### src/rtl/instr_encoder_if.sv
// Request/response bundle between a requester and the RV32IM instruction encoder.
interface instr_encoder_if;
    logic        in_valid;
    logic        in_ready;
    logic [3:0]  in_op;
    logic [4:0]  in_rd;
    logic [4:0]  in_rs1;
    logic [4:0]  in_rs2;
    logic [31:0] in_imm;
    logic        out_valid;
    logic        out_ready;
    logic [31:0] out_instr;
    logic        out_err;

    modport master (
        output in_valid, in_op, in_rd, in_rs1, in_rs2, in_imm, out_ready,
        input  in_ready, out_valid, out_instr, out_err
    );

    modport slave (
        input  in_valid, in_op, in_rd, in_rs1, in_rs2, in_imm, out_ready,
        output in_ready, out_valid, out_instr, out_err
    );
endinterface

### src/rtl/instr_encoder.sv
// RV32IM instruction encoder: combinational field packing and range checks feeding
// a 2-entry output FIFO, with accepted-request and error counters.
module instr_encoder #(
    parameter int CNT_W = 16
) (
    input  logic             clk,
    input  logic             rst,
    instr_encoder_if.slave   bus,
    output logic [CNT_W-1:0] enc_count,
    output logic [7:0]       err_count
);

    localparam logic [31:0] NOP = 32'h0000_0013;

    function automatic logic [7:0] sat_inc8(input logic [7:0] v);
        return (v == 8'hFF) ? v : v + 8'd1;
    endfunction

    // True when the bits above position sh are pure sign extension.
    function automatic logic sign_fits(input logic signed [31:0] v, input int unsigned sh);
        logic signed [31:0] hi;
        hi = v >>> sh;
        return (hi == 32'sd0) || (hi == -32'sd1);
    endfunction

    logic signed [31:0] imm_p0;
    logic [31:0]        word_p0;
    logic               err_p0;
    logic               push, pop;

    logic [31:0] instr_p1 [2];
    logic        err_p1   [2];
    logic [1:0]  occ_p1;
    logic        wr_ptr_p1, rd_ptr_p1;
    logic        ready_en;

    assign imm_p0 = bus.in_imm;

    // Stage p0: combinational encode of the presented request
    always_comb begin
        word_p0 = NOP;
        err_p0  = 1'b0;
        case (bus.in_op)
            4'd0, 4'd1, 4'd3, 4'd7: begin
                err_p0 = !sign_fits(imm_p0, 11);
                case (bus.in_op)
                    4'd0:    word_p0 = {imm_p0[11:0], bus.in_rs1, 3'b000, bus.in_rd, 7'b0010011};
                    4'd1:    word_p0 = {imm_p0[11:0], bus.in_rs1, 3'b111, bus.in_rd, 7'b0010011};
                    4'd3:    word_p0 = {imm_p0[11:0], bus.in_rs1, 3'b010, bus.in_rd, 7'b0000011};
                    default: word_p0 = {imm_p0[11:0], bus.in_rs1, 3'b000, bus.in_rd, 7'b1100111};
                endcase
            end
            4'd2: begin
                err_p0  = (imm_p0 >>> 5) != 32'sd0;
                word_p0 = {7'b0000000, imm_p0[4:0], bus.in_rs1, 3'b001, bus.in_rd, 7'b0010011};
            end
            4'd4: begin
                err_p0  = !sign_fits(imm_p0, 11);
                word_p0 = {imm_p0[11:5], bus.in_rs2, bus.in_rs1, 3'b010, imm_p0[4:0], 7'b0100011};
            end
            4'd5: begin
                err_p0  = !sign_fits(imm_p0, 12) || imm_p0[0];
                word_p0 = {imm_p0[12], imm_p0[10:5], bus.in_rs2, bus.in_rs1, 3'b001,
                           imm_p0[4:1], imm_p0[11], 7'b1100011};
            end
            4'd6: begin
                err_p0  = !sign_fits(imm_p0, 20) || imm_p0[0];
                word_p0 = {imm_p0[20], imm_p0[10:1], imm_p0[11], imm_p0[19:12], bus.in_rd, 7'b1101111};
            end
            4'd8, 4'd9: begin
                err_p0  = imm_p0[11:0] != 12'd0;
                word_p0 = {imm_p0[31:12], bus.in_rd, (bus.in_op == 4'd8) ? 7'b0110111 : 7'b0010111};
            end
            4'd10:   word_p0 = {7'b0000001, bus.in_rs2, bus.in_rs1, 3'b000, bus.in_rd, 7'b0110011};
            default: err_p0 = 1'b1;
        endcase
        if (err_p0) word_p0 = NOP;
    end

    // ready_en keeps in_ready low until the first edge after reset release
    assign bus.in_ready  = ready_en && (occ_p1 != 2'd2);
    assign bus.out_valid = (occ_p1 != 2'd0);
    assign bus.out_instr = bus.out_valid ? instr_p1[rd_ptr_p1] : 32'd0;
    assign bus.out_err   = bus.out_valid ? err_p1[rd_ptr_p1] : 1'b0;
    assign push          = bus.in_valid && bus.in_ready;
    assign pop           = bus.out_valid && bus.out_ready;

    // Stage p1: FIFO control and counters
    always_ff @(posedge clk or posedge rst) begin
        if (rst) begin
            ready_en  <= 1'b0;
            occ_p1    <= 2'd0;
            wr_ptr_p1 <= 1'b0;
            rd_ptr_p1 <= 1'b0;
            enc_count <= '0;
            err_count <= 8'd0;
        end else begin
            ready_en <= 1'b1;
            occ_p1   <= occ_p1 + {1'b0, push} - {1'b0, pop};
            if (push) begin
                wr_ptr_p1 <= ~wr_ptr_p1;
                enc_count <= enc_count + CNT_W'(1);
                if (err_p0) err_count <= sat_inc8(err_count);
            end
            if (pop) rd_ptr_p1 <= ~rd_ptr_p1;
        end
    end

    always_ff @(posedge clk) begin
        if (push) begin
            instr_p1[wr_ptr_p1] <= word_p0;
            err_p1[wr_ptr_p1]   <= err_p0;
        end
    end

endmodule
### src/flat_wrapper.sv
// flat-port wrapper written by rule: the top's interface ports become plain ports
module instr_encoder_flat 
#(
    parameter int CNT_W = 16
)
  (clk, rst, enc_count, err_count, bus_in_valid, bus_in_op, bus_in_rd, bus_in_rs1, bus_in_rs2, bus_in_imm, bus_out_ready, bus_in_ready, bus_out_valid, bus_out_instr, bus_out_err);
  instr_encoder_if bus_i ();
  input  logic clk;
  input  logic rst;
  output logic [CNT_W-1:0] enc_count;
  output logic [7:0] err_count;
  input wire logic [$bits(bus_i.in_valid)-1:0] bus_in_valid;
  input wire logic [$bits(bus_i.in_op)-1:0] bus_in_op;
  input wire logic [$bits(bus_i.in_rd)-1:0] bus_in_rd;
  input wire logic [$bits(bus_i.in_rs1)-1:0] bus_in_rs1;
  input wire logic [$bits(bus_i.in_rs2)-1:0] bus_in_rs2;
  input wire logic [$bits(bus_i.in_imm)-1:0] bus_in_imm;
  input wire logic [$bits(bus_i.out_ready)-1:0] bus_out_ready;
  output wire logic [$bits(bus_i.in_ready)-1:0] bus_in_ready;
  output wire logic [$bits(bus_i.out_valid)-1:0] bus_out_valid;
  output wire logic [$bits(bus_i.out_instr)-1:0] bus_out_instr;
  output wire logic [$bits(bus_i.out_err)-1:0] bus_out_err;
  assign bus_i.in_valid = bus_in_valid;
  assign bus_i.in_op = bus_in_op;
  assign bus_i.in_rd = bus_in_rd;
  assign bus_i.in_rs1 = bus_in_rs1;
  assign bus_i.in_rs2 = bus_in_rs2;
  assign bus_i.in_imm = bus_in_imm;
  assign bus_i.out_ready = bus_out_ready;
  assign bus_in_ready = bus_i.in_ready;
  assign bus_out_valid = bus_i.out_valid;
  assign bus_out_instr = bus_i.out_instr;
  assign bus_out_err = bus_i.out_err;
  instr_encoder #(.CNT_W(CNT_W)) u_core (.clk(clk), .rst(rst), .bus(bus_i), .enc_count(enc_count), .err_count(err_count));
endmodule
### config.mk
export PLATFORM = asap7
export DESIGN_NAME = instr_encoder_flat
export DESIGN_NICKNAME = d
export VERILOG_FILES = /design/src/rtl/instr_encoder_if.sv /design/src/rtl/instr_encoder.sv /design/src/flat_wrapper.sv
export SDC_FILE = /design/constraint.sdc
export NUM_CORES = 1
export LEC_CHECK = 0
export BUFFER_PORTS_ARGS = -buffer_cell BUFx2_ASAP7_75t_R
export CAP_MARGIN = 25
export CORE_MARGIN = 1
export CORE_UTILIZATION = 30
export CORNER = BC
export CTS_CLUSTER_SIZE = 25
export DETAILED_ROUTE_END_ITERATION = 8
export HOLD_SLACK_MARGIN = 3.0
export SLEW_MARGIN = 0
export SYNTH_ARGS = -nofsm -noshare
export SYNTH_HDL_FRONTEND = slang
export SYNTH_SLANG_ARGS = --single-unit
### constraint.sdc
# times in ps, capacitances in fF
create_clock -name clk -period 332 [get_ports clk]
set_clock_uncertainty 5 [all_clocks]
set_input_delay 66.4 -clock clk [delete_from_list [all_inputs] [get_ports clk]]
set_output_delay 66.4 -clock clk [all_outputs]
set_load 2 [all_outputs]
==> impl_results.md, run 1 <==
* Worst reg2reg startpoint: u_core.occ_p1[1]
* Clock Latency Late Sink at 50 ps
* Most common cell after layout, fill and taps aside: BUFx2
* Total gr overflow at 0
* CP Cell Sequence: NAND2x1 -> BUFx3 -> OA211x2 -> BUFx2
* DRT iter0 DRCs at ~120
* PnR worst setup slack at approximately 44 ps
* Site Rows at 58
* Number of port buffers at 113
* Syn avg cell area at between 0.1 and 0.15 µm²
* Final Hold Viols at 0
* Yosys reg bits at between 90 and 100
* Gr usage total at 6.24%
* Max clock buf depth at 2
* Status: finished, final reports clean
* Core area at roughly 250 µm²
* CTS Root Buffer Type: BUFx4
* M2 WL at between 600 and 700 µm
* Worst rel slew slack at 44.3%
* Share of layout cells above drive strength 1 at a little under two fifths
* Hold path start: u_core.instr_p1[1][6]
* Final setup fails at 0
* Fin crit period at just under 300 ps
* First-pass GRT wire length at between 2000 and 3000 µm
* Worst vdd ir at between 5000 and 6000 µV
* Ports at roughly 110
* Total of max-cap violations at 0
* Unrepaired setup endpoints after global routing: false
* Asr flop ratio synth at around a third
* Drt first pass iters at 4
* CTS tree: built
* Commonest non-fill, non-tap cells in the layout: 113 x BUFx2, 76 x NAND2x1, 66 x INVx1
* Critical Path Fanout Max at 35
* TNS Setup at 0 ps
* Syn Inst Count at ~600
* Crit end category: primary output
* Setup repair bufs after CTS at 0
* Slew @ Worst Pin at 178 ps
* Starting density of the core at a little under a third
* Hold_buf cts at 0
* # nets final at around 770
* Clock-pin slew on the worst setup and hold paths at between 20 and 25 ps
* Worst Path Required at between 200 and 300 ps
* Hold EP: u_core.instr_p1[1][6]
* Sequential share of the synthesized area at a little under two fifths
* Vias at approximately 5500
* Sink Count at just over 90
* CP bufs+invs at 2
* Worst-path cell with the longest stage delay: DFFASRHQNx1
* Vias in the first global route at approximately 5200
* Die area at about 320 µm²
* Synth warnings at 1
* Ant. Diodes at 0
* Cell Pwr Density at 20800 mW/mm²
* Pin count of the biggest net entering global routing at 44
* Worst EP arrival at 217 ps
* Die X at around 18 µm
* Max stage delay on crit path at between 60 and 70 ps
* Post-CTS sizing at 0
* Most used DFF post-synth: DFFHQNx1
* Synth cell types at 38
* Startpoint Class: register
* Design Power at about 1900 µW
* TritonCTS buffer count at 9
* Fmax at between 3000 and 4000 MHz
* # DRC at 0
* Slew Viols, Final at 0
* Post-DP HPWL at approximately 1300 µm
* WS Path Type: register to primary output
* Crit-path leading delay family: flip-flops
* Dpl ws at between 20 and 25 ps
* Leakage power at about 0.052 µW
* DR WL/cell at between 1.5 and 2 µm
* Routed Wire Length at between 1500 and 2000 µm
* DR WL M3 at roughly 740 µm
* Wire length on M4 at around 180 µm
* Worst Hold Slack at roughly 30 ps
* RR Endpoint: u_core.enc_count[15]
* Via density at roughly 6.6
* Layout area overhead at 17.1%
* Worst reg2reg setup slack at 60 ps
* R2r worst-path depth at 7
* RePlAce Congestion at between 0.5 and 0.6
* H-tree Lvls at 3
* Die height at 17.9 µm
* Min-Delay Path Class: register to register
* WHS Path Cells at 1
* Fin crit share at a little under 90%
* Cell Area, Synth at about 76 µm²
* Antenna-violating nets left at 0
## how the worst max path moves through the flow
stage | start | to | cells past startpoint
after floorplan | bus_in_op[3] | u_core.instr_p1[1][3] | 9
after global placement | bus_in_imm[8] | u_core.err_count[0] | 9
after detailed placement | bus_in_imm[8] | u_core.err_count[0] | 9
after CTS | u_core.occ_p1[0] | bus_out_instr[31] | 4
after global routing | u_core.occ_p1[0] | bus_out_instr[31] | 4
final | u_core.occ_p1[0] | bus_out_instr[31] | 4
## worst register-to-register path, delay by kind of cell (launching register included)
family	cells	stage delay (ps)
compound gates	1	19
flops	1	57
xor+xnor	1	11
buf+inv	1	13
simple gates	4	151
## metrics by stage
step                      std cells  utilization, %  area (µm²)
after global placement          819            35.2        87.5
final                           835            35.8        89.0
after detailed placement        819            35.2        87.5
after CTS                       835            35.8        89.0
after floorplan                 613               -        77.3
after global routing            835            35.8        89.0
## sequential cells by signal, indices dropped and copies added (netlist names)
name and cells:
u_core.occ_p1 2, u_core.ready_en 1, u_core.enc_count 16, u_core.wr_ptr_p1 1, u_core.rd_ptr_p1 1, u_core.instr_p1 60, u_core.err_p1 2, u_core.err_count 8
## cell families (layout without fill, tap and decap cells)
| family | after synthesis | in the layout | synth area share [%] |
|---|---|---|---|
| AOI/OAI and AO/OA | 163 | 163 | 25.5 |
| xor gates and xnor gates | 18 | 18 | 3.82 |
| buffers and inverters | 107 | 213 | 7.88 |
| other | 1 | 30 | 0.0575 |
| and+or+nand+nor | 204 | 204 | 24.5 |
| DFF | 91 | 91 | 38.3 |
## report_power, final
part | switching [µW] | leakage, µW | internal (µW)
clock | 153 | 0.00113 | 78.4
sequential | 91.7 | 0.0134 | 620
combinational | 469 | 0.0376 | 444
## synth_stat cells, types with 3 or more instances
master       count  share of area (%)
AND4x1           8                1.1
OR3x4            3               0.52
OR4x1           14                1.9
AO32x1           7                1.1
BUFx2           37                3.5
NAND2x1         76                8.7
NOR2x1          11                1.3
DFFHQNx1        62                 24
OA21x2          12                1.6
OAI21x1         49                7.5
AOI22x1         10                1.9
INVx1           66                3.8
OR4x2            3               0.46
OAI22x1         11                2.1
XNOR2x2         16                3.4
AND3x1          11                1.3
AND2x2          16                1.8
OA211x2         33                5.1
AO21x1          14                1.6
OR3x1           15                1.7
DFFASRHQNx1     29                 14
AOI21x1         16                2.5
OR2x2           41                4.7
OR5x1            3               0.46
AO22x1           7                1.2
## cell type report
| class | instances | area (µm²) |
|---|---|---|
| Inverter | 67 | 2.95 |
| Tap cell | 116 | 3.38 |
| Clock buffer | 9 | 0.919 |
| Multi-Input combinational cell | 385 | 40.9 |
| Fill cell | 1253 | 160 |
| Clock inverter | 7 | 0.598 |
| Sequential cell | 91 | 29.1 |
| Timing Repair Buffer | 130 | 9.90 |
| Tie cell | 30 | 1.31 |
## routing by layer
layer  vias up  GRT usage (%)  part of all wire [%]
M1        2211              -                     -
M2        2992           14.4                    42
M3         280           11.6                    45
M4          42           3.32                    11
M5           0           1.32                   2.3
M6           0              0                     0
M7           -              0                     0
No activity file was read; power rests on OpenSTA's default activity.
==> run 2, diff against run 1 <==
Settings changed: CAP_MARGIN 25 to not set, CORE_MARGIN 1 to not set.
Clock period 332 ps to 230 ps, I/O delays scaled along.
==> impl_results.md, run 2 (synthesis results as in run 1) <==
* TritonCTS buffer count at 9 (unchanged)
* Fmax at 4140 MHz
* Share of layout cells above drive strength 1 at 45.2% (was 38.2%)
* Wire length on M4 at 162 µm (was 178 µm)
* Startpoint Class: register (unchanged)
* Max clock buf depth at 2 (unchanged)
* Final setup fails at 34 (was 0)
* Highest routed layer: M5 (unchanged)
* Biggest regs: u_core.instr_p1 (60), u_core.enc_count (16), u_core.err_count (8) (unchanged)
* Final Hold Viols at 0 (unchanged)
* # DRC at 0 (unchanged)
* DR WL M3 at 812 µm (was 744 µm)
* Max stage delay on crit path at 46 ps (was 63 ps)
* CP Cell Sequence: BUFx3 -> NAND2x2 -> BUFx10 -> OA211x2 -> BUFx2 (was NAND2x1 -> BUFx3 -> OA211x2 -> BUFx2)
* # nets final at 851 (was 769)
* PnR worst setup slack at -11.7 ps (was 43.8 ps)
* Leakage power at 0.0622 µW (was 0.0521 µW)
* Commonest non-fill, non-tap cells in the layout: 95 x BUFx2, 95 x BUFx3, 74 x NAND2x1 (was 113 x BUFx2, 76 x NAND2x1, 66 x INVx1)
* Ports at 114 (unchanged)
* Combinational fraction of design power at 52.8% (was 49.2%)
* Layout area overhead at 29.6% (was 17.1%)
* Slew Viols, Final at 0 (unchanged)
* Total gr overflow at 0 (unchanged)
* Clock Latency Late Sink at 50 ps (about the same)
* Worst vdd ir at 7710 µV (was 5250 µV)
* Largest register FFs at 60 (unchanged)
* Unrepaired setup endpoints after global routing: true (was false)
* Sink Count at 91 (unchanged)
* CTS tree: built (unchanged)
* Die height at 17.9 µm (unchanged)
* First-pass GRT wire length at 2830 µm (was 2590 µm)
* WS Path Type: register to primary output (unchanged)
* Clock-pin slew on the worst setup and hold paths at 24 ps (was 22 ps)
* Post-DP HPWL at 1350 µm (was 1260 µm)
* Min-Delay Path Class: input pin to async pin (was register to register)
* Violated checks: setup timing
* Drt first pass iters at 4 (unchanged)
* Critical Path Fanout Max at 9 (was 35)
* Fin crit period at roughly 240 ps
* Worst reg2reg setup slack at -7 ps (was 60 ps)
* Reg power frac at 34.1% (was 38.3%)
* Worst-path cell with the longest stage delay: DFFASRHQNx1 (unchanged)
* TNS Setup at -282 ps (was 0 ps)
* DRT iter0 DRCs at 108 (was 118)
* Site Rows at 58 (unchanged)
* Routed Wire Length at 1820 µm (was 1640 µm)
* Fin crit share at 105%
* Starting density of the core at 30.6% (unchanged)
* Worst EP arrival at 191 ps (was 217 ps)
* Worst Path Required at 179 ps (was 261 ps)
* Vias in the first global route at 5520 (was 5166)
* Crit end category: primary output (unchanged)
* Slew @ Worst Pin at 77.4 ps (was 178 ps)
* H-tree Lvls at 3 (unchanged)
* Status: finished with violations (was finished, final reports clean)
* Ant. Diodes at 0 (unchanged)
* DR WL/cell at 1.99 µm (was 1.97 µm)
* Die X at 17.9 µm (unchanged)
* Switching power of the nets at 1090 µW (was 714 µW)
* Power Internal at 1880 µW (was 1140 µW)
* Clk pwr share at 13.2% (was 12.5%)
* Hold_buf cts at 0 (unchanged)
* Vias at 5923 (was 5525)
* Most flops, register: u_core.instr_p1 (unchanged)
* CTS Root Buffer Type: BUFx4 (unchanged)
* Net Sw Frac at 36.8% (was 38.5%)
* Pin count of the biggest net entering global routing at 35 (was 44)
* M2 WL at 782 µm (was 683 µm)
* Antenna-violating nets left at 0 (unchanged)
* Via density at 6.46 (was 6.62)
* Core area at 249 µm² (unchanged)
* Die area at 321 µm² (unchanged)
* Cell Pwr Density at 30200 mW/mm² (was 20800 mW/mm²)
* Number of port buffers at 113 (unchanged)
* Total of max-cap violations at 0 (unchanged)
* RePlAce Congestion at 0.548 (was 0.526)
* Gr usage total at 6.90% (was 6.24%)
* Worst rel slew slack at 75.8% (was 44.3%)
* Dpl ws at -42.2 ps (was 24.8 ps)
## run 2: changes by cell type in the layout (fill, tap and decap cells not counted), moves of 2 or more
cell	delta
AND2x2	-3
AND2x4	+3
BUFx12f	+2
BUFx2	-18
BUFx3	+81
BUFx4f	+2
BUFx6f	+14
NAND2x1	-2
NAND2x2	+2
## run 2: path summary, 6_finish.rpt
kind | cells after the start | start | to
setup / recovery | 5 | u_core.occ_p1[1] | bus_out_instr[11]
hold / removal | 3 | rst | u_core.enc_count[15]
setup reg to reg | 9 | u_core.occ_p1[1] | u_core.enc_count[14]
hold reg to reg | 1 | u_core.instr_p1[1][18] | u_core.instr_p1[1][18]
max in group asynchronous | 3 | rst | u_core.rd_ptr_p1
min in group clk | 4 | bus_in_rs2[2] | u_core.instr_p1[0][22]
## run 2: cell type report
type	count	area, µm²
tap	116	3.38
tie	30	1.31
sequential	91	29.1
fill	1273	150
clock inverter	6	0.510
clock buffer	10	1.36
inverter	67	2.96
multi-input combinational	385	41.3
timing repair buffer	212	18.7
## run 2: metal layers
metal	global-route usage (%)	vias to the layer above
M1	-	2374
M2	16.9	3179
M3	12.4	312
M4	2.53	58
M5	2.16	0
M6	0	0
M7	0	-
## run 2: through the flow
step                      power (µW)  hold WS (ps)  utilization [%]  instances  area, µm²
final                           2970          11.0             39.6        917       98.5
after global placement          2460          30.1             37.8        885       94.0
after detailed placement        2470          30.4             37.8        885       94.0
after floorplan                 2080          29.0                -        613       77.7
after CTS                       2980          11.2             39.3        913       97.8
after global routing            3090          9.58             39.6        917       98.5
## run 2: power by group through the flow
| stage | clock network, µW | logic [µW] | registers [µW] |
|---|---|---|---|
| floorplan | 0 | 1050 | 1030 |
| global placement | 0 | 1420 | 1040 |
| detailed placement | 0 | 1430 | 1040 |
| CTS | 398 | 1570 | 1010 |
| global route | 412 | 1650 | 1020 |
| finish | 392 | 1570 | 1010 |
## run 2: timing repair
action / 4_1_cts / 5_1_grt
gates cloned: 4 / 0
pin swaps: 3 / 3
setup buffers: 8 / 4
gates resized for setup: 33 / 9
endpoints found under the hold margin: 0 / 0
setup endpoints to repair: 37 / 41
## run 2: worst max-delay path: cells and delay by family, from the launching register on
| kind | cells | cell delay (ps) |
|---|---|---|
| buffers and inverters | 3 | 53 |
| DFF | 1 | 46 |
| and+or+nand+nor | 1 | 10 |
| AOI/OAI and AO/OA | 1 | 28 |
==> run 3, diff against run 2 <==
Settings changed: ABC_AREA set to 1.
==> impl_results.md, run 3 <==
* Antenna-violating nets left at 0 (unchanged)
* PnR worst setup slack at -19.2 ps (was -11.7 ps)
* Crit end category: primary output (unchanged)
* Vias at 6225 (was 5923)
* Largest register FFs at 60 (unchanged)
* Fin crit period at 249 ps (was 242 ps)
* Total of max-cap violations at 0 (unchanged)
* Cell Pwr Density at 34800 mW/mm² (was 30200 mW/mm²)
* First-pass GRT wire length at 2880 µm (was 2830 µm)
* Gr usage total at 6.53% (was 6.90%)
* Die X at 18.7 µm (was 17.9 µm)
* Drt first pass iters at 4 (unchanged)
* Synth area leader: DFFHQNx1 (unchanged)
* Yosys reg bits at 91 (unchanged)
* Routed Wire Length at 1920 µm (was 1820 µm)
* Slew @ Worst Pin at 110 ps (was 77.4 ps)
* RePlAce Congestion at 0.547 (was 0.548)
* Final Hold Viols at 0 (unchanged)
* Most used DFF post-synth: DFFHQNx1 (unchanged)
* Top-area cell type share of the netlist area at 21.7% (was 23.8%)
* Commonest non-fill, non-tap cells in the layout: 89 x INVx1, 88 x BUFx3, 85 x BUFx2 (was 95 x BUFx2, 95 x BUFx3, 74 x NAND2x1)
* Max stage delay on crit path at 57 ps (was 46 ps)
* Ant. Diodes at 0 (unchanged)
* Critical Path Fanout Max at 16 (was 9)
* Min-Delay Path Class: input pin to async pin (unchanged)
* Startpoint Class: register (unchanged)
* Leakage power at 0.0647 µW (was 0.0622 µW)
* Design Power at 3730 µW (was 2970 µW)
* Clock Latency Late Sink at 51 ps (was 50 ps)
* Unrepaired setup endpoints after global routing: true (unchanged)
* Worst-path cell with the longest stage delay: DFFASRHQNx1 (unchanged)
* Asr flop ratio synth at 31.9% (unchanged)
* DR WL/cell at 1.94 µm (was 1.99 µm)
* Ports at 114 (unchanged)
* Die area at 349 µm² (was 321 µm²)
* Commonest cells in the synthesized netlist: 91 x INVx1, 80 x NOR2x1, 75 x AOI21x1, 66 x NAND2x1, 62 x DFFHQNx1 (was 76 x NAND2x1, 66 x INVx1, 62 x DFFHQNx1, 49 x OAI21x1, 41 x OR2x2)
* Synth warnings at 1 (unchanged)
* Syn avg cell area at 0.128 µm² (was 0.130 µm²)
* Synth cell types at 37 (was 38)
* DRT iter0 DRCs at 100 (was 108)
* Status: finished with violations (unchanged)
* Biggest regs: u_core.instr_p1 (60), u_core.enc_count (16), u_core.err_count (8) (unchanged)
* Most flops, register: u_core.instr_p1 (unchanged)
* Pin count of the biggest net entering global routing at 64 (was 35)
* CTS Root Buffer Type: BUFx4 (unchanged)
* Slew Viols, Final at 0 (unchanged)
* Syn Inst Count at 652 (was 584)
* Total gr overflow at 0 (unchanged)
* Number of port buffers at 113 (unchanged)
* Violated checks: setup timing (unchanged)
* Max clock buf depth at 2 (unchanged)
* Share of layout cells above drive strength 1 at 39.2% (was 45.2%)
* Clock-pin slew on the worst setup and hold paths at 23 ps (was 24 ps)
* Die height at 18.7 µm (was 17.9 µm)
* Vias in the first global route at 5764 (was 5520)
* Post-DP HPWL at 1460 µm (was 1350 µm)
* TritonCTS buffer count at 9 (unchanged)
* # DRC at 0 (unchanged)
* Layout Utilization at 39.1% (was 39.6%)
* Worst vdd ir at 9470 µV (was 7710 µV)
* CP Cell Sequence: BUFx5 -> NAND2x1 -> OA211x2 -> BUFx2 (was BUFx3 -> NAND2x2 -> BUFx10 -> OA211x2 -> BUFx2)
* # nets final at 919 (was 851)
* CTS tree: built (unchanged)
* Core area at 274 µm² (was 249 µm²)
* Worst Path Required at 179 ps (about the same)
* Fmax at 4010 MHz (was 4140 MHz)
* Cell Area, Synth at 83.4 µm² (was 76.0 µm²)
* Sequential share of the synthesized area at 34.8% (was 38.3%)
* WS Path Type: register to primary output (unchanged)
* Final setup fails at 34 (unchanged)
* Layout area overhead at 28.3% (was 29.6%)
* Sink Count at 91 (unchanged)
* Most frequent cell after synthesis: INVx1 (was NAND2x1)
* Via density at 6.28 (was 6.46)
* Starting density of the core at 30.5% (was 30.6%)
* Most common cell after layout, fill and taps aside: INVx1
* Area contributors post-synth: DFFHQNx1 22%, DFFASRHQNx1 13%, AOI21x1 10%, NOR2x1 8.4%, NAND3x1 7.5% (was DFFHQNx1 24%, DFFASRHQNx1 14%, NAND2x1 8.7%, OAI21x1 7.5%, OA211x2 5.1%)
* Worst EP arrival at 198 ps (was 191 ps)
* Fin crit share at 108% (was 105%)
* Worst rel slew slack at 65.5% (was 75.8%)
* Site Rows at 61 (was 58)
* H-tree Lvls at 3 (unchanged)
[run 3: cell type report]
type	count	area [µm²]
timing repair buffer	205	18.7
multi-input combinational	430	47.5
tie	30	1.31
fill	1390	167
clock buffer	9	0.919
tap	122	3.56
clock inverter	7	1.66
inverter	97	4.37
sequential	91	29.1
[run 3: report_power, final]
part / leakage (µW) / switching, µW / internal (µW)
combinational: 0.0506 / 1010 / 1100
sequential: 0.0127 / 166 / 1070
clock: 0.00137 / 253 / 125
total: 0.0647 / 1430 / 2300
[run 3: final timing paths]
check	from	cells past startpoint	to	slack (ps)
setup / recovery	u_core.rd_ptr_p1	4	bus_out_instr[5]	-19
max in group asynchronous	rst	4	u_core.err_count[2]	149
hold reg to reg	u_core.enc_count[13]	1	u_core.enc_count[13]	34
min in group clk	bus_out_ready	3	u_core.rd_ptr_p1	16
hold / removal	rst	3	u_core.enc_count[5]	13
setup reg to reg	u_core.occ_p1[0]	8	u_core.enc_count[14]	8
[run 3: kinds of logic after synthesis]
kind of cell	synth area share [%]
simple gates	31.0
xor+xnor	3.67
buf+inv	8.60
flops	34.8
compound gates	21.9
other cells	0.0524
[run 3: worst max-delay path: cells and delay by family, from the launching register on]
kind	cells	cell delay, ps
AND/OR/NAND/NOR	1	8
AO/OA/AOI/OAI	1	27
flip-flops	1	57
buffers and inverters	2	49
[run 3: timing repair]
action,in CTS,in global routing
gates resized for setup,40,23
hold buffers,1,0
setup buffers,3,10
pin swaps,3,5
hold endpoints to repair,11,0
endpoints found under the setup margin,31,42
gates cloned,3,2
[run 3: metrics by stage]
stage	std cells	setup WS (ps)	hold WS, ps	setup TNS (ps)	area, µm²
final	991	-19.2	13.0	-479	107
after global routing	991	-26.9	12.1	-758	107
after CTS	979	-18.9	12.7	-500	105
after detailed placement	956	-11.4	34.3	-436	101
after global placement	956	-10.1	34.0	-329	101
after floorplan	681	-7.72	33.1	-7.72	84.9
[run 3: per-layer routing]
layer	up-vias	global-route usage, %	wire length [µm]
M7	-	0	0
M6	0	0	0
M5	0	2.19	72
M4	78	2.20	137
M3	280	12.5	893
M2	3355	15.2	814
M1	2512	-	-
